The PDK used here is ASAP7 with modified .lib files: the timing, capacitance and power values were changed, while the .lef, .gds and wire RC files are unchanged. All results below are for the modified .lib, and differ from what the original PDK gives.

[src/rtl/seg_scan_counter.sv]
// seg_scan_counter
//   Multi-digit BCD up/down event counter with a scanned (time-multiplexed)
//   7-segment display driver.
//
//   The count updates on single-cycle inc/dec pulses with decimal carry and
//   borrow. At the limits it either wraps, pulsing `wrap` for one cycle, or
//   saturates, as chosen by `sat_mode`. A free-running divider steps the
//   display through the digits, holding each one for SCAN_DIV cycles.
//
//   Handshake: there is none. inc/dec/clr are plain level-sampled strobes.
//   Every cycle one of them is high is acted on, so back-to-back pulses each
//   count.
//
// Parameters
//   DIGITS         number of BCD digits / select lines (1..8)
//   SCAN_DIV       clk cycles each digit is driven (>= 2)
//   SEG_ACTIVE_LOW 1 = segment/select outputs active-low
//   BLANK_LEADING  1 = blank leading zero digits (digit 0 never blanked)
//
// Ports
//   clk       system clock, rising edge
//   rst       synchronous active-high reset
//   inc       count-up pulse
//   dec       count-down pulse
//   clr       synchronous clear of the count
//   sat_mode  0 = wrap at limits, 1 = saturate at limits
//   count     registered BCD value, digit i in bits [4i+3:4i]
//   wrap      one-cycle pulse on wrap-around
//   segment   bit0..6 = a..g, bit7 = dp
//   select    one-hot digit enable, bit i drives digit i
module seg_scan_counter #(
  parameter int DIGITS         = 4,
  parameter int SCAN_DIV       = 50000,
  parameter bit SEG_ACTIVE_LOW = 1'b1,
  parameter bit BLANK_LEADING  = 1'b1
) (
  input  logic                clk,
  input  logic                rst,
  input  logic                inc,
  input  logic                dec,
  input  logic                clr,
  input  logic                sat_mode,
  output logic [4*DIGITS-1:0] count,
  output logic                wrap,
  output logic [7:0]          segment,
  output logic [DIGITS-1:0]   select
);

  localparam int IDX_W = (DIGITS > 1) ? $clog2(DIGITS) : 1;
  localparam int DIV_W = $clog2(SCAN_DIV);

  localparam logic [DIV_W-1:0]    DIV_LAST  = DIV_W'(SCAN_DIV - 1);
  localparam logic [IDX_W-1:0]    IDX_LAST  = IDX_W'(DIGITS - 1);
  localparam logic [4*DIGITS-1:0] ALL_NINES = {DIGITS{4'h9}};

  // Output polarity masks: XOR-ing with these converts active-high to the
  // configured polarity.
  localparam logic [7:0]        SEG_POL = {8{SEG_ACTIVE_LOW}};
  localparam logic [DIGITS-1:0] SEL_POL = {DIGITS{SEG_ACTIVE_LOW}};

  // Active-high glyph table, dp (bit 7) always off.
  function automatic logic [7:0] decode(input logic [3:0] d);
    case (d)
      4'd0:    decode = 8'h3F;
      4'd1:    decode = 8'h06;
      4'd2:    decode = 8'h5B;
      4'd3:    decode = 8'h4F;
      4'd4:    decode = 8'h66;
      4'd5:    decode = 8'h6D;
      4'd6:    decode = 8'h7D;
      4'd7:    decode = 8'h07;
      4'd8:    decode = 8'h7F;
      4'd9:    decode = 8'h6F;
      default: decode = 8'h00;
    endcase
  endfunction

  // --------------------------------------------------------------------
  // BCD increment / decrement
  // The carry (borrow) ripples upward only while the lower digits are all
  // 9 (0). So a carry still pending after the top digit means the count
  // was all-9s (all-0s).
  // --------------------------------------------------------------------
  logic [4*DIGITS-1:0] count_inc;
  logic [4*DIGITS-1:0] count_dec;
  logic                carry;
  logic                borrow;

  always_comb begin
    count_inc = count;
    count_dec = count;
    carry     = 1'b1;
    borrow    = 1'b1;
    for (int i = 0; i < DIGITS; i++) begin
      if (carry) begin
        if (count[4*i +: 4] == 4'd9) begin
          count_inc[4*i +: 4] = 4'd0;
        end else begin
          count_inc[4*i +: 4] = count[4*i +: 4] + 4'd1;
          carry = 1'b0;
        end
      end
      if (borrow) begin
        if (count[4*i +: 4] == 4'd0) begin
          count_dec[4*i +: 4] = 4'd9;
        end else begin
          count_dec[4*i +: 4] = count[4*i +: 4] - 4'd1;
          borrow = 1'b0;
        end
      end
    end
  end

  // Priority: rst > clr > (inc & dec cancel) > inc > dec.
  always_ff @(posedge clk) begin
    if (rst) begin
      count <= '0;
      wrap  <= 1'b0;
    end else begin
      wrap <= 1'b0;
      if (clr) begin
        count <= '0;
      end else if (inc && !dec) begin
        if (!carry) begin
          count <= count_inc;
        end else if (!sat_mode) begin
          count <= '0;
          wrap  <= 1'b1;
        end
      end else if (dec && !inc) begin
        if (!borrow) begin
          count <= count_dec;
        end else if (!sat_mode) begin
          count <= ALL_NINES;
          wrap  <= 1'b1;
        end
      end
    end
  end

  // --------------------------------------------------------------------
  // Scan divider and digit index
  // --------------------------------------------------------------------
  logic [DIV_W-1:0] div_q;
  logic [IDX_W-1:0] idx_q;
  logic [IDX_W-1:0] idx_nxt;

  always_comb begin
    idx_nxt = idx_q;
    if (div_q == DIV_LAST) begin
      idx_nxt = (idx_q == IDX_LAST) ? '0 : idx_q + 1'b1;
    end
  end

  always_ff @(posedge clk) begin
    if (rst) begin
      div_q <= '0;
      idx_q <= '0;
    end else begin
      div_q <= (div_q == DIV_LAST) ? '0 : div_q + 1'b1;
      idx_q <= idx_nxt;
    end
  end

  // --------------------------------------------------------------------
  // Leading-zero blanking
  // Walking down from the top digit, a digit is blanked while everything
  // at and above it is zero. Digit 0 is never blanked.
  // --------------------------------------------------------------------
  logic [3:0]        digit_val [DIGITS];
  logic [DIGITS-1:0] blank;
  logic              upper_zero;

  always_comb begin
    upper_zero = 1'b1;
    blank      = '0;
    for (int i = DIGITS - 1; i >= 0; i--) begin
      digit_val[i] = count[4*i +: 4];
      upper_zero   = upper_zero && (count[4*i +: 4] == 4'd0);
      if (BLANK_LEADING && (i > 0)) begin
        blank[i] = upper_zero;
      end
    end
  end

  // --------------------------------------------------------------------
  // Display stage
  // The display registers are fed by the index value being loaded on this
  // same edge (idx_nxt). This lets select/segment switch together with
  // the index instead of one cycle behind it, so every digit gets exactly
  // SCAN_DIV cycles.
  // --------------------------------------------------------------------
  logic [7:0]        glyph;
  logic [DIGITS-1:0] sel_onehot;

  always_comb begin
    glyph      = blank[idx_nxt] ? 8'h00 : decode(digit_val[idx_nxt]);
    sel_onehot = DIGITS'(1) << idx_nxt;
  end

  always_ff @(posedge clk) begin
    if (rst) begin
      select  <= DIGITS'(1) ^ SEL_POL;
      segment <= decode(4'd0) ^ SEG_POL;
    end else begin
      select  <= sel_onehot ^ SEL_POL;
      segment <= glyph ^ SEG_POL;
    end
  end

endmodule

[config.mk]
export PLATFORM = asap7
export DESIGN_NAME = seg_scan_counter
export DESIGN_NICKNAME = d
export VERILOG_FILES = /design/src/rtl/seg_scan_counter.sv
export SDC_FILE = /design/constraint.sdc
export NUM_CORES = 1
export LEC_CHECK = 0
export CAP_MARGIN = 15
export CORE_ASPECT_RATIO = 1.75
export CORE_MARGIN = 2.5
export CORE_UTILIZATION = 45
export CORNER = TC
export DETAILED_ROUTE_END_ITERATION = 6
export DONT_BUFFER_PORTS = 1
export HOLD_SLACK_MARGIN = 6.0
export PLACE_DENSITY_LB_ADDON = 0.05
export SYNTH_ARGS = -nofsm -noshare
export SYNTH_HDL_FRONTEND = slang
export SYNTH_SLANG_ARGS = --single-unit
export TC_NLDM_LIB_FILES = /design/modified/asap7sc7p5t_AO_RVT_TT_nldm_211120.lib /design/modified/asap7sc7p5t_INVBUF_RVT_TT_nldm_220122.lib /design/modified/asap7sc7p5t_OA_RVT_TT_nldm_211120.lib /design/modified/asap7sc7p5t_SIMPLE_RVT_TT_nldm_211120.lib /design/modified/asap7sc7p5t_SEQ_RVT_TT_nldm_220123.lib
[constraint.sdc]
# times in ps, capacitances in fF
create_clock -name clk -period 1280 [get_ports clk]
set_clock_uncertainty 15 [all_clocks]
set_input_delay 192 -clock clk [delete_from_list [all_inputs] [get_ports clk]]
set_output_delay 192 -clock clk [all_outputs]
set_load 2 [all_outputs]
[asap7_excerpts/config.mk]
# Some lines of asap7/config.mk
# The design's config.mk overrides what is set with ?=.
export DONT_USE_CELLS          = *x1p*_ASAP7* *xp*_ASAP7*
export DONT_USE_CELLS          += SDF* ICG*
export IO_PLACER_H             ?= M4
export IO_PLACER_V             ?= M5
export MIN_ROUTING_LAYER       ?= M2
export MIN_CLK_ROUTING_LAYER   ?= M4
export MAX_ROUTING_LAYER       ?= M7
[asap7_excerpts/tech.lef]
# Some lines of asap7/lef/asap7_tech_1x_201209.lef
LAYER M1
  TYPE ROUTING ;
  DIRECTION VERTICAL ;
  PITCH 0.036 ;
  WIDTH 0.018 ;
END M1
LAYER M2
  TYPE ROUTING ;
  DIRECTION HORIZONTAL ;
  WIDTH 0.018 ;
  PITCH 0.045 0.036 ;
END M2
LAYER M3
  TYPE ROUTING ;
  DIRECTION VERTICAL ;
  PITCH 0.036 ;
  WIDTH 0.018 ;
END M3
LAYER M4
  TYPE ROUTING ;
  DIRECTION HORIZONTAL ;
  PITCH 0.048 ;
  WIDTH 0.024 ;
END M4
LAYER M5
  TYPE ROUTING ;
  DIRECTION VERTICAL ;
  PITCH 0.048 ;
  WIDTH 0.024 ;
END M5
LAYER M6
  TYPE ROUTING ;
  DIRECTION HORIZONTAL ;
  PITCH 0.064 ;
  WIDTH 0.032 ;
END M6
LAYER M7
  TYPE ROUTING ;
  DIRECTION VERTICAL ;
  PITCH 0.064 ;
  WIDTH 0.032 ;
  TYPE ROUTING ;
  DIRECTION VERTICAL ;
END M7
# Some lines of asap7/lef/asap7sc7p5t_28_R_1x_220121a.lef
SITE asap7sc7p5t
  CLASS CORE ;
  SIZE 0.054 BY 0.270 ;
END asap7sc7p5t
[asap7_excerpts/setRC.tcl]
# Some lines of asap7/setRC.tcl
# kohm/um and fF/um, for estimates until the routed wires are extracted.
set_layer_rc -layer M2 -resistance 4.62311E-02 -capacitance 1.84542E-01
set_layer_rc -layer M3 -resistance 3.63251E-02 -capacitance 1.53955E-01
set_layer_rc -layer M4 -resistance 2.03083E-02 -capacitance 1.89434E-01
set_layer_rc -layer M5 -resistance 1.93005E-02 -capacitance 1.71593E-01
set_layer_rc -layer M6 -resistance 1.18619E-02 -capacitance 1.76146E-01
set_layer_rc -layer M7 -resistance 1.25311E-02 -capacitance 1.47030E-01
set_wire_rc -signal -resistance 3.23151E-02 -capacitance 1.73323E-01
set_wire_rc -clock -resistance 5.13971E-02 -capacitance 1.44549E-01
[asap7_excerpts/modified/cells.lib]
/* Modified .lib (not the original ASAP7 values) */
/* An excerpt, not the whole library; the values are the modified ones that the flow read. It holds,
   for a selection of cell families, the type with the most total area after synthesis of the first
   run. It also covers part of the worst setup path after synthesis of the first run. Some of that
   path's arcs have their delay table, with only the index points near the path's slews and loads.
   Where several tables fit an arc's edges, the slowest sets its delay; tables that set no delay on
   this path are left out. Further tables are examples, with their first few index points only. All
   files have the units and conditions of the first. Other cells, attributes and tables are omitted.
   */
/* /design/modified/asap7sc7p5t_AO_RVT_TT_nldm_211120.lib (modified) */
library (asap7sc7p5t_AO_RVT_TT_nldm_211120) {
  delay_model : table_lookup;
  capacitive_load_unit (1,ff);
  leakage_power_unit : "1pW";
  time_unit : "1ps";
  voltage_unit : "1V";
  nom_voltage : 0.7;
  lu_table_template (delay_template_7x7_x1) {
    variable_1 : input_net_transition;
    variable_2 : total_output_net_capacitance;
  }
  cell (AO21x1_ASAP7_75t_R) {
    area : 0.08748;
    leakage_power () {
      value : 88.5731;
    }
    pin (Y) {
      direction : output;
      function : "(A1 * A2) + (B)";
    }
    pin (A1) {
      direction : input;
      capacitance : 0.656109;
      rise_capacitance : 0.656109;
      fall_capacitance : 0.646025;
    }
    pin (A2) {
      direction : input;
      capacitance : 0.672624;
      rise_capacitance : 0.672624;
      fall_capacitance : 0.67214;
    }
    pin (B) {
      direction : input;
      capacitance : 0.67347;
      rise_capacitance : 0.666122;
      fall_capacitance : 0.67347;
    }
  }
  cell (AO21x2_ASAP7_75t_R) {
    area : 0.10206;
    pin (Y) {
      direction : output;
      function : "(A1 * A2) + (B)";
      timing () {
        related_pin : "A1";
        timing_sense : positive_unate;
        timing_type : combinational;
        cell_fall (delay_template_7x7_x1) {
          index_1 ("80, 160");
          index_2 ("1.44, 2.88, 5.76");
          values ( \
            "76.2303, 82.5162, 92.6964", \
            "98.3212, 105.116, 115.464" \
          );
        }
      }
    }
    pin (A1) {
      direction : input;
      capacitance : 0.65648;
      rise_capacitance : 0.65648;
      fall_capacitance : 0.647544;
    }
    pin (A2) {
      direction : input;
      capacitance : 0.674724;
      rise_capacitance : 0.674724;
      fall_capacitance : 0.67425;
    }
    pin (B) {
      direction : input;
      capacitance : 0.675486;
      rise_capacitance : 0.666943;
      fall_capacitance : 0.675486;
    }
  }
  cell (AOI21x1_ASAP7_75t_R) {
    area : 0.11664;
    pin (Y) {
      direction : output;
      function : "(!A1 * !B) + (!A2 * !B)";
      timing () {
        related_pin : "A2";
        timing_sense : negative_unate;
        timing_type : combinational;
        cell_rise (delay_template_7x7_x1) {
          index_1 ("20, 40, 80");
          index_2 ("0.36, 0.72");
          values ( \
            "21.3222, 24.1389", \
            "26.8031, 30.2266", \
            "34.2761, 38.855" \
          );
        }
      }
    }
    pin (A1) {
      direction : input;
      capacitance : 1.31277;
      rise_capacitance : 1.29662;
      fall_capacitance : 1.31277;
    }
    pin (A2) {
      direction : input;
      capacitance : 1.13668;
      rise_capacitance : 1.13668;
      fall_capacitance : 1.13571;
    }
    pin (B) {
      direction : input;
      capacitance : 1.33856;
      rise_capacitance : 1.33856;
      fall_capacitance : 1.33623;
    }
  }
}
/* /design/modified/asap7sc7p5t_INVBUF_RVT_TT_nldm_220122.lib (modified) */
library (asap7sc7p5t_INVBUF_RVT_TT_nldm_211120) {
  lu_table_template (delay_template_7x7_x1) {
    variable_1 : input_net_transition;
    variable_2 : total_output_net_capacitance;
  }
  power_lut_template (power_template_7x7_x1) {
    variable_1 : input_transition_time;
    variable_2 : total_output_net_capacitance;
  }
  cell (BUFx2_ASAP7_75t_R) {
    area : 0.0729;
    leakage_power () {
      value : 106.412;
    }
    pin (Y) {
      direction : output;
      function : "A";
      internal_power () {
        related_pin : "A";
        rise_power (power_template_7x7_x1) {
          index_1 ("5, 10");
          index_2 ("1.44, 2.88");
          values ( \
            "0.196386, 0.205778", \
            "0.192267, 0.200879" \
          );
        }
      }
    }
    pin (A) {
      direction : input;
      capacitance : 0.539622;
      rise_capacitance : 0.539622;
      fall_capacitance : 0.539572;
    }
  }
  cell (BUFx3_ASAP7_75t_R) {
    area : 0.08748;
    pin (Y) {
      direction : output;
      function : "A";
      timing () {
        related_pin : "A";
        timing_sense : positive_unate;
        timing_type : combinational;
        cell_fall (delay_template_7x7_x1) {
          index_1 ("10, 20");
          index_2 ("2.88, 5.76");
          values ( \
            "33.1119, 39.161", \
            "39.0206, 45.0362" \
          );
        }
      }
    }
    pin (A) {
      direction : input;
      capacitance : 0.635886;
      rise_capacitance : 0.635886;
      fall_capacitance : 0.635862;
    }
  }
  cell (INVx1_ASAP7_75t_R) {
    area : 0.04374;
    leakage_power () {
      value : 30.6953;
    }
    pin (Y) {
      direction : output;
      function : "!A";
      timing () {
        related_pin : "A";
        timing_sense : negative_unate;
        timing_type : combinational;
        cell_rise (delay_template_7x7_x1) {
          index_1 ("5, 10");
          index_2 ("0.72, 1.44");
          values ( \
            "6.83808, 9.74284", \
            "8.61237, 11.4997" \
          );
        }
      }
    }
    pin (A) {
      direction : input;
      capacitance : 0.644725;
      rise_capacitance : 0.644725;
      fall_capacitance : 0.644433;
    }
  }
}
/* /design/modified/asap7sc7p5t_OA_RVT_TT_nldm_211120.lib (modified) */
library (asap7sc7p5t_OA_RVT_TT_nldm_211120) {
  lu_table_template (delay_template_7x7_x1) {
    variable_1 : input_net_transition;
    variable_2 : total_output_net_capacitance;
  }
  cell (OA211x2_ASAP7_75t_R) {
    area : 0.11664;
    leakage_power () {
      value : 66.5473;
    }
    pin (Y) {
      direction : output;
      function : "(A1 * B * C) + (A2 * B * C)";
      timing () {
        related_pin : "B";
        timing_sense : positive_unate;
        timing_type : combinational;
        when : "(A1 * A2 * C)";
        cell_fall (delay_template_7x7_x1) {
          index_1 ("20, 40");
          index_2 ("1.44, 2.88");
          values ( \
            "61.4078, 67.5633", \
            "73.0235, 79.0976" \
          );
        }
      }
    }
    pin (A1) {
      direction : input;
      capacitance : 0.439283;
      rise_capacitance : 0.434811;
      fall_capacitance : 0.439283;
    }
    pin (A2) {
      direction : input;
      capacitance : 0.465217;
      rise_capacitance : 0.464986;
      fall_capacitance : 0.465217;
    }
    pin (B) {
      direction : input;
      capacitance : 0.354431;
      rise_capacitance : 0.354431;
      fall_capacitance : 0.348794;
    }
    pin (C) {
      direction : input;
      capacitance : 0.364009;
      rise_capacitance : 0.364009;
      fall_capacitance : 0.35627;
    }
  }
}
/* /design/modified/asap7sc7p5t_SIMPLE_RVT_TT_nldm_211120.lib (modified) */
library (asap7sc7p5t_SIMPLE_RVT_TT_nldm_211120) {
  lu_table_template (delay_template_7x7_x1) {
    variable_1 : input_net_transition;
    variable_2 : total_output_net_capacitance;
  }
  power_lut_template (power_template_7x7_x1) {
    variable_1 : input_transition_time;
    variable_2 : total_output_net_capacitance;
  }
  cell (AND3x1_ASAP7_75t_R) {
    area : 0.08748;
    leakage_power () {
      value : 51.3876;
    }
    pin (Y) {
      direction : output;
      function : "(A * B * C)";
      timing () {
        related_pin : "A";
        timing_sense : positive_unate;
        timing_type : combinational;
        cell_rise (delay_template_7x7_x1) {
          index_1 ("5, 10, 20");
          index_2 ("0.72, 1.44, 2.88");
          values ( \
            "31.9787, 37.501, 46.9451", \
            "33.8705, 39.4619, 48.7976", \
            "38.055, 43.4857, 52.9133" \
          );
        }
      }
    }
    pin (A) {
      direction : input;
      capacitance : 0.607448;
      rise_capacitance : 0.606775;
      fall_capacitance : 0.607448;
    }
    pin (B) {
      direction : input;
      capacitance : 0.569605;
      rise_capacitance : 0.569605;
      fall_capacitance : 0.557334;
    }
    pin (C) {
      direction : input;
      capacitance : 0.568859;
      rise_capacitance : 0.568859;
      fall_capacitance : 0.555455;
    }
  }
  cell (NAND2x1_ASAP7_75t_R) {
    area : 0.08748;
    leakage_power () {
      value : 72.076;
    }
    pin (Y) {
      direction : output;
      function : "(!A) + (!B)";
      timing () {
        related_pin : "B";
        timing_sense : negative_unate;
        timing_type : combinational;
        cell_rise (delay_template_7x7_x1) {
          index_1 ("10, 20, 40");
          index_2 ("2.88, 5.76, 11.52");
          values ( \
            "23.8029, 38.2402, 66.7396", \
            "28.3144, 42.688, 71.3585", \
            "37.3577, 52.2703, 80.7523" \
          );
        }
      }
      internal_power () {
        related_pin : "B";
        rise_power (power_template_7x7_x1) {
          index_1 ("5, 10, 20");
          index_2 ("0.72, 1.44, 2.88");
          values ( \
            "0.219101, 0.227817, 0.234876", \
            "0.210482, 0.21731, 0.225209", \
            "0.201955, 0.20715, 0.215021" \
          );
        }
      }
    }
    pin (A) {
      direction : input;
      capacitance : 0.940674;
      rise_capacitance : 0.940674;
      fall_capacitance : 0.906272;
    }
    pin (B) {
      direction : input;
      capacitance : 0.940814;
      rise_capacitance : 0.939401;
      fall_capacitance : 0.940814;
    }
  }
  cell (NOR2x1_ASAP7_75t_R) {
    area : 0.08748;
    leakage_power () {
      value : 36.1076;
    }
    pin (Y) {
      direction : output;
      function : "(!A * !B)";
      timing () {
        related_pin : "A";
        timing_sense : negative_unate;
        timing_type : combinational;
        cell_rise (delay_template_7x7_x1) {
          index_1 ("5, 10");
          index_2 ("0.72, 1.44");
          values ( \
            "9.30614, 12.1194", \
            "10.8138, 13.6492" \
          );
        }
      }
    }
    pin (A) {
      direction : input;
      capacitance : 0.821115;
      rise_capacitance : 0.790269;
      fall_capacitance : 0.821115;
    }
    pin (B) {
      direction : input;
      capacitance : 0.834088;
      rise_capacitance : 0.834088;
      fall_capacitance : 0.832062;
    }
  }
  cell (OR3x1_ASAP7_75t_R) {
    area : 0.08748;
    leakage_power () {
      value : 48.4054;
    }
    pin (Y) {
      direction : output;
      function : "(A) + (B) + (C)";
    }
    pin (A) {
      direction : input;
      capacitance : 0.467292;
      rise_capacitance : 0.467292;
      fall_capacitance : 0.465635;
    }
    pin (B) {
      direction : input;
      capacitance : 0.436919;
      rise_capacitance : 0.427977;
      fall_capacitance : 0.436919;
    }
    pin (C) {
      direction : input;
      capacitance : 0.437145;
      rise_capacitance : 0.427369;
      fall_capacitance : 0.437145;
    }
  }
  cell (OR5x1_ASAP7_75t_R) {
    area : 0.11664;
    pin (Y) {
      direction : output;
      function : "(A) + (B) + (C) + (D) + (E)";
      timing () {
        related_pin : "E";
        timing_sense : positive_unate;
        timing_type : combinational;
        cell_fall (delay_template_7x7_x1) {
          index_1 ("10, 20, 40, 80");
          index_2 ("0.72, 1.44, 2.88, 5.76");
          values ( \
            "62.8156, 68.9189, 78.7548, 94.7674", \
            "65.36, 71.4702, 81.2981, 97.3081", \
            "69.7213, 75.85, 85.664, 101.672", \
            "76.265, 82.5071, 92.4581, 108.613" \
          );
        }
      }
    }
    pin (A) {
      direction : input;
      capacitance : 0.408162;
      rise_capacitance : 0.408162;
      fall_capacitance : 0.407085;
    }
    pin (B) {
      direction : input;
      capacitance : 0.371037;
      rise_capacitance : 0.361943;
      fall_capacitance : 0.371037;
    }
    pin (C) {
      direction : input;
      capacitance : 0.369725;
      rise_capacitance : 0.36037;
      fall_capacitance : 0.369725;
    }
    pin (D) {
      direction : input;
      capacitance : 0.370222;
      rise_capacitance : 0.361062;
      fall_capacitance : 0.370222;
    }
    pin (E) {
      direction : input;
      capacitance : 0.399696;
      rise_capacitance : 0.389872;
      fall_capacitance : 0.399696;
    }
  }
  cell (TIEHIx1_ASAP7_75t_R) {
    area : 0.04374;
    leakage_power () {
      value : 0.324428;
    }
    pin (H) {
      direction : output;
      function : "1";
    }
  }
  cell (XNOR2x2_ASAP7_75t_R) {
    area : 0.16038;
    leakage_power () {
      value : 122.999;
    }
    pin (Y) {
      direction : output;
      function : "(A * B) + (!A * !B)";
      timing () {
        related_pin : "A";
        timing_sense : positive_unate;
        timing_type : combinational;
        when : "B";
        cell_rise (delay_template_7x7_x1) {
          index_1 ("5, 10, 20");
          index_2 ("1.44, 2.88");
          values ( \
            "41.56, 48.5739", \
            "43.7513, 50.7642", \
            "48.0179, 55.0076" \
          );
        }
      }
    }
    pin (A) {
      direction : input;
      capacitance : 1.14773;
      rise_capacitance : 1.1427;
      fall_capacitance : 1.14773;
    }
    pin (B) {
      direction : input;
      capacitance : 1.10961;
      rise_capacitance : 1.10961;
      fall_capacitance : 0.986209;
    }
  }
}
/* /design/modified/asap7sc7p5t_SEQ_RVT_TT_nldm_220123.lib (modified) */
library (asap7sc7p5t_SEQ_RVT_TT_nldm_220123) {
  lu_table_template (delay_template_7x7) {
    variable_1 : input_net_transition;
    variable_2 : total_output_net_capacitance;
  }
  power_lut_template (passive_power_template_7x1) {
    variable_1 : input_transition_time;
  }
  cell (DFFHQNx1_ASAP7_75t_R) {
    area : 0.2916;
    leakage_power () {
      value : 170.005;
    }
    pin (QN) {
      direction : output;
      function : "IQN";
      timing () {
        related_pin : "CLK";
        timing_sense : non_unate;
        timing_type : rising_edge;
        cell_fall (delay_template_7x7) {
          index_1 ("5, 10");
          index_2 ("2.88, 5.76, 11.52");
          values ( \
            "64.8394, 78.5083, 101.203", \
            "66.7514, 80.4208, 103.11" \
          );
        }
      }
    }
    pin (CLK) {
      direction : input;
      capacitance : 0.422515;
      rise_capacitance : 0.422276;
      fall_capacitance : 0.422515;
      internal_power () {
        when : "(!D * !QN)";
        fall_power (passive_power_template_7x1) {
          index_1 ("5, 10");
          values ( \
            "0.728773, 0.724414" \
          );
        }
      }
    }
    pin (D) {
      direction : input;
      capacitance : 0.497352;
      rise_capacitance : 0.497352;
      fall_capacitance : 0.494578;
    }
    ff (IQN,IQNN) {
      clocked_on : "CLK";
      next_state : "!D";
    }
  }
}
(results with the modified .lib)
Word-level counts from Yosys, hierarchy flattened. Memory sizes are Yosys's and may differ from the RTL's. Index checks and enable logic that the tools add are counted.

Reduce and logical (&&, ||, !) cells: 20. Muxes and demuxes: 47. Bitwise gates (word level): 3. Magnitude comparators: 2. Shift operators: 1. Multipliers: 0. $add $sub $neg: 10. Div/mod/pow operators: 0. Equality and inequality tests: 11.

Operators with widths (count): 2-to-1 mux 16 bit (6); 2-to-1 mux 4 bit (16); 2-to-1 mux 1 bit (20); adder 16 x 1 -> 16 bit (second input constant) (1); adder 4 x 1 -> 4 bit (second input constant) (4); == test 16 bit (second input constant) (1); == test 4 bit (second input constant) (4); zero test 4 bit (4); subtractor 4 x 1 -> 4 bit (second input constant) (4); AND reduction 5 bit (3); inequality test 3 bit (second input constant) (4); nonzero test 3 bit (3); binary-select mux 4 bit (select 2 bit) (1); 2-to-1 mux 8 bit (1); inverter 8 bit (1); logical AND 1 bit (4); 2-to-1 mux 2 bit (2); inverter 4 bit (1); OR reduction 2 bit (2); left shift 1 x 2 -> 4 bit (first input constant) (1); greater-or-equal comparator 3 bit (second input constant) (1); < comparator 2 x 3 -> 1 bit (second input constant) (1); inequality test 3 x 2 -> 1 bit (second input constant) (1); inverter 2 -> 3 bit (1); other kinds (6) (7).

Memory bits (writable): 0. Register bits: 47. Word-level logic and storage cells: 104. Bits in read-only memories: 112. Bits in latches: 0. Memories: 1.

Memories: (name not given) (depth 16, bits a word 7, rd ports 1, clocked after memory_dff 0, wr ports 0, line 63) `case (d)`.

Depth between registers and ports, before layout. Gate-level depths: netlist of the first run. An unclocked memory read counts as a cell.

Depth in word-level cells: 10. Gate-level depth with buffers: 11.

Worst setup path after synthesis of the first run. Ideal clock, no wire load.

Path type: register to register. Start point: register div_q[0]. End point: register segment[3]. Path slack: 630.0 ps. Cell stages (with the launch flop): 10. Period minus slack after synthesis: 650.0 ps. Library setup time: 17.4 ps. Buffers on the path: 1. Data arrival time: 617.6 ps. Cell sequence: DFFHQNx1 -> OR4x1 -> BUFx3 -> OR5x1 -> OR5x1 -> NAND2x1 -> AOI221x1 -> AO21x2 -> OA211x2 -> AOI21x1.

Word-level cells in the longest chain between the ends: 9. Elaborated cells on any way between the ends: 11.

RTL lines: from (decl) (line 144) `logic [DIV_W-1:0] div_q;`; from (signal assigned) (line 160) `div_q <= (div_q == DIV_LAST) ? '0 : div_q + 1'b1;`; == test 16 bit * (line 150) `if (div_q == DIV_LAST) begin`; 2-to-1 mux 2 bit * (line 150); inverter 2 -> 3 bit (implied by the code) (line 197) `glyph = blank[idx_nxt] ? 8'h00 : decode(digit_val[idx_nxt]);`; binary-select mux 4 bit (select 2 bit) (line 197); 2-to-1 mux 4 bit (implied by the code) (2 in series) (line 197); memory (16 x 7 bit); 2-to-1 mux 8 bit * (line 197); inverter 8 bit (no line) *; to (signal assigned) (line 204) `segment <= decode(4'd0) ^ SEG_POL;`; to (signal assigned) (line 207) `segment <= glyph ^ SEG_POL;`; to (decl) (line 45) `output logic [7:0] segment,`.

Every way passes the cells marked *; elsewhere a longest branch is shown, timed or not. The select of a mux whose other input is x is not followed. A chain may end at the register's enable or synchronous reset.

Worst setup path after layout of the first run. Ends and elaborated chain as after synthesis.

The excerpt's cells in the synthesized netlist of the first run.
Instances and area: DFFHQNx1 (count 46, area 13.414 um^2); NAND2x1 (count 34, area 2.974 um^2); BUFx2 (count 33, area 2.406 um^2); AND3x1 (count 26, area 2.274 um^2); OA211x2 (count 19, area 2.216 um^2); INVx1 (count 48, area 2.100 um^2); OR3x1 (count 20, area 1.750 um^2); XNOR2x2 (count 10, area 1.604 um^2); NOR2x1 (count 18, area 1.575 um^2); AO21x1 (count 16, area 1.400 um^2); AOI21x1 (count 8, area 0.933 um^2); OR5x1 (count 7, area 0.816 um^2); BUFx3 (count 2, area 0.175 um^2); AO21x2 (count 1, area 0.102 um^2); TIEHIx1 (count 1, area 0.044 um^2); types not in the excerpt (20) (count 114, area 13.209 um^2); all cells (count 403, area 46.991 um^2).

Cell delays on the worst setup path before layout of the first run. Ideal clock, no wire load.

Path type: register to register. Clock arrival at the launching flip-flop: 0.0 ps.

Arcs: DFFHQNx1 (pins CLK->QN, edge in and out rise->fall, input transition 0.0 ps, load 4.57 fF, arc delay 70.9 ps, output arrival 70.9 ps); OR4x1 (pins A->Y, edge in and out fall->fall, input transition 50.2 ps, load 0.64 fF, arc delay 57.2 ps, output arrival 128.1 ps); BUFx3 (pins A->Y, edge in and out fall->fall, input transition 18.9 ps, load 4.24 fF, arc delay 41.2 ps, output arrival 169.3 ps); OR5x1 (pins E->Y, edge in and out fall->fall, input transition 23.0 ps, load 3.15 fF, arc delay 83.5 ps, output arrival 252.8 ps); OR5x1 (pins E->Y, edge in and out fall->fall, input transition 45.1 ps, load 2.29 fF, arc delay 82.5 ps, output arrival 335.3 ps); NAND2x1 (pins B->Y, edge in and out fall->rise, input transition 37.2 ps, load 2.98 fF, arc delay 36.6 ps, output arrival 371.8 ps); AOI221x1 (pins A2->Y, edge in and out rise->fall, input transition 43.7 ps, load 3.47 fF, arc delay 70.0 ps, output arrival 441.8 ps); AO21x2 (pins A1->Y, edge in and out fall->fall, input transition 100.2 ps, load 2.51 fF, arc delay 86.6 ps, output arrival 528.4 ps); OA211x2 (pins B->Y, edge in and out fall->fall, input transition 30.0 ps, load 1.14 fF, arc delay 65.9 ps, output arrival 594.3 ps); AOI21x1 (pins A2->Y, edge in and out fall->rise, input transition 23.0 ps, load 0.50 fF, arc delay 23.2 ps, output arrival 617.6 ps).

Data arrival time: 617.6 ps. Required time: 1247.6 ps. Path slack: 630.0 ps.

(results with the modified .lib)
==> results of run 1 <==
[critical path, cell delays in order (launching register included)]
cell	delay, ps
DFFHQNx1	87
OR4x1	88
OR5x1	94
OR5x1	87
NAND2x1	41
AOI221x1	78
AO21x2	95
OA211x2	69
AOI21x1	24
[report_power, final]
| part | internal (W) | switching (W) |
|---|---|---|
| clock network | 0.0000152 | 0.0000138 |
| logic | 0.00000977 | 0.00000880 |
| registers | 0.0000555 | 0.00000203 |
| total | 0.0000805 | 0.0000246 |
[synth_stat cells]
| cell | n |
|---|---|
| AND2x2 | 19 |
| AND3x1 | 26 |
| AND4x1 | 17 |
| AND5x1 | 7 |
| AO211x2 | 1 |
| AO21x1 | 16 |
| AO21x2 | 1 |
| AO221x1 | 3 |
| AO22x1 | 1 |
| AO31x2 | 4 |
| AO32x1 | 2 |
| AOI21x1 | 8 |
| AOI221x1 | 2 |
| BUFx2 | 33 |
| BUFx3 | 2 |
| DFFHQNx1 | 46 |
| INVx1 | 48 |
| INVx2 | 1 |
| NAND2x1 | 34 |
| NAND3x1 | 1 |
| NOR2x1 | 18 |
| NOR3x1 | 1 |
| OA211x2 | 19 |
| OA21x2 | 18 |
| OA222x2 | 2 |
| OA31x2 | 2 |
| OAI21x1 | 7 |
| OAI22x1 | 3 |
| OR2x2 | 7 |
| OR3x1 | 20 |
| OR4x1 | 14 |
| OR5x1 | 7 |
| TIEHIx1 | 1 |
| XNOR2x2 | 10 |
| XOR2x2 | 2 |
[kinds of logic (layout without fill, tap and decap cells)]
kind of cell / after synthesis / in the layout / synth area share, %
AND/OR/NAND/NOR: 171 / 171 / 34.0
AO/OA/AOI/OAI: 89 / 89 / 23.2
buffers and inverters: 84 / 57 / 10.1
flip-flops: 46 / 46 / 28.5
XOR/XNOR: 12 / 12 / 4.10
other: 1 / 1 / 0.0931
[stage by stage]
| stage | std cells | cell area [µm²] | setup slack, ps | total power [W] |
|---|---|---|---|---|
| floorplan | 403 | 47.0 | 630 | 0.0000779 |
| global placement | 466 | 47.3 | 602 | 0.0000787 |
| detailed placement | 466 | 47.3 | 595 | 0.0000787 |
| CTS | 474 | 48.2 | 586 | 0.000106 |
| global route | 474 | 48.2 | 559 | 0.000108 |
| finish | 474 | 48.2 | 586 | 0.000105 |
[metal layers]
layer  wire length, µm  vias up  track usage, %
M7                   0        -               0
M6                   0        0               0
M5                  46        0            1.94
M4                  55       31            1.49
M3                 596      112            12.7
M2                 345     1839            9.05
M1                   -     1357               -
[cells in the final DEF (no fill, tap or decap), types with 8 or more instances in the layout]
cell type	count
AND3x1	26
OR3x1	20
AND4x1	17
OR4x1	14
OA21x2	18
OA211x2	19
AND2x2	19
AOI21x1	8
NOR2x1	18
NAND2x1	34
AO21x1	16
XNOR2x2	10
DFFHQNx1	46
INVx1	48
[sequential cells by signal (all words and copies together), names as in the netlist]
| signal | flops |
|---|---|
| div_q | 16 |
| segment | 7 |
| wrap | 1 |
| select | 4 |
| idx_q | 2 |
| count | 16 |
[final cells by class]
cell class                 instances  share of cell area (%)
clock buffer                       7                    1.87
clock inverter                     1                   0.151
inverter                          49                    4.47
multi-input combinational        272                    59.7
sequential                        46                    27.8
tap                               98                    5.92
tie                                1                  0.0907
[path summary, 6_finish.rpt]
check | start | to | slack, ps | cells past startpoint
worst max-delay path | div_q[0] | segment[3] | 586 | 8
worst min-delay path | rst | segment[1] | 64 | 1
worst max register to register | div_q[0] | segment[3] | 586 | 8
worst min register to register | div_q[3] | div_q[3] | 70 | 2
==> results.md, run 1 <==
* Post-CTS resize count at 0
* Crit-path max FO at 8
* Syn Area/Cell at 0.117 µm²
* Die Span Y at 18.5 µm
* Hold Crit Class: input port to flip-flop
* Arrival @ worst endpoint at approximately 760 ps
* Hold_ws at about 64 ps
* Power per Cell Area at 2180 nW/µm²
* Core Box Area at around 100 µm²
* Final #Nets at around 380
* Slew margin rel. at between 40 and 50%
* Setup Buffers After CTS at 0
* TritonCTS clock tree: built
* Post-layout minimum cycle time at between 600 and 700 ps
* Status: finished clean
* Fmax at roughly 1400 MHz
* Ratio of cells with drive above 1 in the final layout at around 25%
* CTS clock-pin slew for the worst setup and hold paths at between 40 and 50 ps
* Drt pass-1 iters at 4
* Detailed Route WL at about 1000 µm
* Worst setup EP type: flip-flop
* Reg area at ~13 µm²
* Critical path required time at 1347 ps
* Total CTS buffers at 5
* Area share of the largest cell type after synthesis at between 20 and 30%
* Routability cong. at about 0.56
* Port bufs at 0
* Unrepaired setup endpoints after global routing: no
* Critical setup path kind: flip-flop to flip-flop
* First-pass GRT wire length at 1620 µm
* Starting density of the core at about 46%
* Fin crit share at between 50 and 60%
* Setup violators final at 0
* Diode count at 0
* Worst-Skew Late Latency at approximately 98 ps
* Clock sinks at 46
* Post-synth cell types at 35
* Max-Cap Viols at 0
* Vias/cell at just over 7
* Initial DRC count at 170
* Post-CTS Hold Buffers at 0
* Largest net degree at the start of global routing at 21
* Max VDD drop at 0.547 mV
* Worst-Margin Slew at between 150 and 200 ps
* Synth Net Count at about 400
* Cell accounting for the most synthesized area: DFFHQNx1
* Final design utilization at approximately 48%
* Tot GR Track Use at ~5.3%
* CTS Buffer Depth at 2
* CP Launch Type: flip-flop
* H-tree levels at 2
* Register area share after synthesis at 28.5%
* Yosys warns at 1
* Seq cells post-synth at 46
* Vias at 3339
* Final hold vios at 0
* Area of the multi-input gates at about 29 µm²
* # DRC at 0
* Synth-to-Final Area Change at 2.67%
* Routed len/inst at between 2 and 2.5 µm
* Vias in the first global route at 3181
* Fill cells at ~550
* DIE AREA at 236 µm²
* Top cells by area, synth: DFFHQNx1, NAND2x1, BUFx2, AND3x1, OA211x2
* Die width at between 10 and 15 µm
* Total negative slack at 0 ps
* Post-Synthesis Cells at ~400
* Routed Antenna Nets at 0
* Global route total overflow at 0
* Slew Viols, Final at 0
* CTS root buffer: BUFx4
* Leakage power at 25.5 nW
* Ports at 35
* Cell Rows at between 40 and 50
* Final HPWL DP at just over 800 µm
* Netlist Area Pre-Place at about 47 µm²
(Power assumes the default switching activity.)
==> run 2, diff against run 1 <==
==> constraint.sdc (replaced) <==
# times in ps, capacitances in fF
create_clock -name clk -period 720 [get_ports clk]
set_clock_uncertainty 15 [all_clocks]
set_input_delay 108 -clock clk [delete_from_list [all_inputs] [get_ports clk]]
set_output_delay 108 -clock clk [all_outputs]
set_load 2 [all_outputs]
(results with the modified .lib)
==> run 2 against run 1 <==
Via count is 3.0% higher. Routed wire length up 3.2%. Clock power increased by 78%. First-iteration DRC count fell by 25%. Setup slack lost 520 ps. Cell area increased by 1.5%. Flip-flop and latch count did not move. Power rose by 79%. Maximum frequency is 6.9% higher. Largest power group unchanged.
==> results.md, run 2 (synthesis results as in run 1) <==
* Starting density of the core at about 46%
* Ports at 35
* Cell Rows at just under 50
* Arrival @ worst endpoint at about 720 ps
* Vias/cell at ~7
* Fmax at between 1500 and 2000 MHz
* Routed Antenna Nets at 0
* Fin crit share at roughly 90%
* Port bufs at 0
* TritonCTS clock tree: built
* Setup violators final at 0
* Total chip power at approximately 0.00019 W
* Worst-Skew Late Latency at between 90 and 100 ps
* Post-CTS Hold Buffers at 3
* Status: finished clean
* M4 routed WL at 54 µm
* CTS root buffer: BUFx4
* Power per Cell Area at 3840 nW/µm²
* Post-route insts no fill at 483
* Largest net degree at the start of global routing at 21
* Initial DRC count at 127
* Commonest non-fill, non-tap cell in the layout: INVx1
* Worst-Margin Slew at approximately 180 ps
* Final HPWL DP at about 830 µm
* Synth-to-Final Area Change at 4.22%
* Leakage power at approximately 26 nW
* Crit-path max FO at 8
* Slew margin rel. at between 40% and 50%
* Clock sinks at 46
* Drt pass-1 iters at 4
* Routed len/inst at between 2 and 2.5 µm
* Largest registers: count (16), div_q (16), segment (7)
* H-tree levels at 2
* Unrepaired setup endpoints after global routing: no
* Routed length on M3 at approximately 630 µm
* Vias in the first global route at approximately 3300
* CTS clock-pin slew for the worst setup and hold paths at roughly 43 ps
* CP Launch Type: flip-flop
* Post-layout minimum cycle time at between 600 and 700 ps
* Routability cong. at 0.567
* Hold_ws at 19.2 ps
* Setup Buffers After CTS at 0
* Die width at around 13 µm
* Detailed Route WL at between 1000 and 1500 µm
* Total CTS buffers at 5
* # DRC at 0
* Total negative slack at 0 ps
* DIE AREA at approximately 240 µm²
* Global route total overflow at 0
* Max VDD drop at 0.869 mV
* Post-CTS resize count at 0
* Cell Area, Placed at between 40 and 50 µm²
* First-pass GRT wire length at roughly 1700 µm
* Ratio of cells with drive above 1 in the final layout at between 20 and 30%
* Worst setup EP type: flip-flop
* Hold Crit Class: input port to flip-flop
* Final #Nets at 390
* Slew Viols, Final at 0
* R2r setup slk at 70 ps
* Final hold vios at 0
* Die Span Y at around 19 µm
* Vias at 3439
* Wl on M2 at about 360 µm
* Most frequent cells in the layout: INVx1, DFFHQNx1, NAND2x1, AND3x1, OR3x1
* Inst Count DP at 471
* Diode count at 0
* Post-Layout Inst Area at 49.0 µm²
* Tot GR Track Use at 5.46%
* Core Box Area at 101 µm²
* Critical path required time at a little under 800 ps
* Critical setup path kind: flip-flop to flip-flop
* Max-Cap Viols at 0
* CTS Buffer Depth at 2
[run 2: changes by cell type in the layout (fill, tap and decap cells not counted)]
cell / change
BUFx2: +3
INVx3: -1
INVx2: +1
INVx4: +1
BUFx3: +5
[run 2: metal layers]
layer,GRT usage (%),share of wire (%),up-vias
M2,9.28,33,1912
M4,1.64,5.0,38
M5,1.57,3.7,0
M6,0,0,0
M1,-,-,1375
M3,13.4,58,114
M7,0,0,-
[run 2: critical path, cell delays in order, from the launching register on]
cell and delay [ps]:
DFFHQNx1 87, OR4x1 86, OR5x1 93, OR5x1 86
NAND2x1 41, AOI221x1 53, AO21x2 80, OA211x2 69
AOI21x1 25
[run 2: worst paths after layout]
path | from | endpoint | cells past startpoint
worst max-delay path | div_q[0] | segment[3] | 8
worst max register to register | div_q[0] | segment[3] | 8
worst min-delay path | rst | div_q[3] | 2
worst min register to register | div_q[3] | div_q[3] | 2
[run 2: layout make-up]
type	instances	area, µm²
Fill cell	554	52.5
Multi-Input combinational cell	272	28.8
Sequential cell	46	13.4
Tap cell	98	2.86
Inverter	49	2.16
Clock buffer	6	0.831
Timing Repair Buffer	9	0.729
Clock inverter	2	0.146
Tie cell	1	0.0437
[run 2: where the power goes]
part / leakage (nW) / switching (W) / internal [W]
registers: 7.47 / 0.00000332 / 0.0000987
clock network: 0.957 / 0.0000253 / 0.0000263
logic: 18.0 / 0.0000165 / 0.0000180
[run 2: stage by stage]
step                      utilization [%]  setup WS [ps]
final                                48.3           70.4
after global routing                 48.3           48.2
after CTS                            48.2           72.3
after detailed placement             47.0           74.7
after global placement               47.0           80.9
after floorplan                         -           70.0
==> run 3, diff against run 2 <==
==> constraint.sdc (replaced) <==
# times in ps, capacitances in fF
create_clock -name clk -period 720 [get_ports clk]
set_clock_uncertainty 15 [all_clocks]
set_input_delay 36 -clock clk [delete_from_list [all_inputs] [get_ports clk]]
set_output_delay 36 -clock clk [all_outputs]
set_load 2 [all_outputs]
(results with the modified .lib)
==> run 3 against run 2 <==
Register-to-register slack got worse by 14 ps. Setup slack got worse by 14 ps. Flip-flop and latch count is the same. Largest power group unchanged.
==> results.md, run 3 (synthesis results as in run 1) <==
* Port bufs at 0
* Leakage power at approximately 27 nW
* Drt pass-1 iters at 4
* Hold_ws at between 10 and 15 ps
* Worst-Margin Slew at around 180 ps
* Fmax at ~1500 MHz
* Cells on worst reg2reg path at 9
* DIE AREA at around 240 µm²
* Largest net degree at the start of global routing at 21
* CP Launch Type: flip-flop
* Worst r2r dst: segment[1]
* Final #Nets at between 300 and 400
* Routed len/inst at 2.19 µm
* Clock sinks at 46
* Total negative slack at 0 ps
* Fin crit share at between 90% and 100%
* Unrepaired setup endpoints after global routing: no
* Inst Count DP at 471
* Worst-Skew Late Latency at about 100 ps
* Max-Cap Viols at 0
* Max VDD drop at a little under 0.9 mV
* CTS Buffer Depth at 2
* Final HPWL DP at 829 µm
* CP endpoint: segment[1]
* Routed length on M3 at 624 µm
* Status: finished clean
* Post-route insts no fill at 488
* Worst setup EP type: flip-flop
* CP top delay family: simple AND/OR/NAND/NOR gates
* CP dominant cell by count: OR5x1
* Critical path required time at slightly below 800 ps
* Die Span Y at 18.5 µm
* Slowest CP cell: OR5x1
* Setup violators final at 0
* Post-layout minimum cycle time at ~660 ps
* Arrival @ worst endpoint at roughly 730 ps
* Slew Viols, Final at 0
* Vias at 3452
* Worst path max stage delay at 93 ps
* Final hold vios at 0
* Hold Crit Class: input port to flip-flop
* Crit-path cells: OR4x1 > OR5x1 > OR5x1 > NAND2x1 > AOI221x1 > AO21x2 > OA211x2 > NOR2x1 > BUFx2
* Ratio of cells with drive above 1 in the final layout at 27.7%
* M4 routed WL at approximately 54 µm
* Tot GR Track Use at 5.43%
* Vias/cell at ~7.1
* TritonCTS clock tree: built
* Most frequent cells in the layout: INVx1, DFFHQNx1, NAND2x1, AND3x1, OR3x1
* Commonest non-fill, non-tap cell in the layout: INVx1
* Wl on M2 at approximately 350 µm
* Slew margin rel. at 43.3%
* Detailed Route WL at 1070 µm
* Starting density of the core at between 40% and 50%
* Critical setup path kind: flip-flop to flip-flop
* Initial DRC count at ~130
* Die width at roughly 13 µm
* First-pass GRT wire length at between 1500 and 2000 µm
* Ports at 35
* Power per Cell Area at approximately 3800 nW/µm²
* CP startpoint: div_q[0]
* R2r setup slk at between 50 and 60 ps
* Crit-path max FO at 8
* Routed Antenna Nets at 0
* Synth-to-Final Area Change at 5.00%
* Diode count at 0
* Buffers & Inverters on Critical Path at 1
* Core Box Area at around 100 µm²
* CTS root buffer: BUFx4
* Routability cong. at around 0.57
* Global route total overflow at 0
* Post-CTS resize count at 0
* Largest registers: count (16), div_q (16), segment (7)
* Cell Rows at 49
* Vias in the first global route at 3331
* CTS clock-pin slew for the worst setup and hold paths at 43 ps
* # DRC at 0
* Launching point of the worst reg2reg path: div_q[0]
* WP depth at 9
* Total CTS buffers at 5
* H-tree levels at 2
run 3: cell count changes in the layout (fill, tap and decap cells not counted), sizes merged:
cell,change
BUF,+5
run 3: power by group:
| part | leakage [nW] | internal (W) | switching (W) | total [W] |
|---|---|---|---|---|
| registers | 7.47 | 0.0000987 | 0.00000334 | 0.000102 |
| logic | 18.4 | 0.0000183 | 0.0000166 | 0.0000349 |
| clock network | 0.957 | 0.0000263 | 0.0000254 | 0.0000516 |
| total | 26.8 | 0.000143 | 0.0000453 | 0.000189 |
run 3: cell type report:
cell class	instances	area (µm²)
multi-input combinational	272	28.8
sequential	46	13.4
timing repair buffer	14	1.09
inverter	49	2.16
clock buffer	6	0.831
clock inverter	2	0.146
tap	98	2.86
fill	557	52.1
tie	1	0.0437
run 3: metal layers:
metal / global-route usage [%] / share of wire [%] / vias up
M7: 0 / 0 / -
M4: 1.64 / 5.1 / 34
M5: 1.62 / 3.4 / 0
M2: 9.24 / 33 / 1919
M3: 13.3 / 58 / 114
M6: 0 / 0 / 0
M1: - / - / 1385
run 3: how the worst min path moves through the flow:
| stage | from | endpoint | cells after the start |
|---|---|---|---|
| finish | sat_mode | wrap | 5 |
| global route | sat_mode | wrap | 5 |
| CTS | sat_mode | wrap | 5 |
| detailed placement | rst | segment[5] | 1 |
| global placement | rst | segment[1] | 1 |
| floorplan | sat_mode | wrap | 2 |
run 3: repair_timing:
item,in CTS,in global routing
hold buffers,9,0
endpoints found under the hold margin,37,0
setup buffers,0,0
run 3: worst register-to-register path, delay by kind of cell, from the launching register on:
kind | cells | stage delay [ps]
buf+inv | 1 | 29
simple gates | 5 | 318
compound gates | 3 | 203
flops | 1 | 87
run 3: per-stage QoR:
stage / worst slack [ps] / total power [W] / area [µm²] / utilization, %
floorplan: 70.0 / 0.000139 / 47.0 / -
global placement: 80.9 / 0.000140 / 47.7 / 47.0
detailed placement: 74.7 / 0.000140 / 47.7 / 47.0
CTS: 57.8 / 0.000189 / 49.3 / 48.6
global route: 30.7 / 0.000193 / 49.3 / 48.6
finish: 56.0 / 0.000189 / 49.3 / 48.6
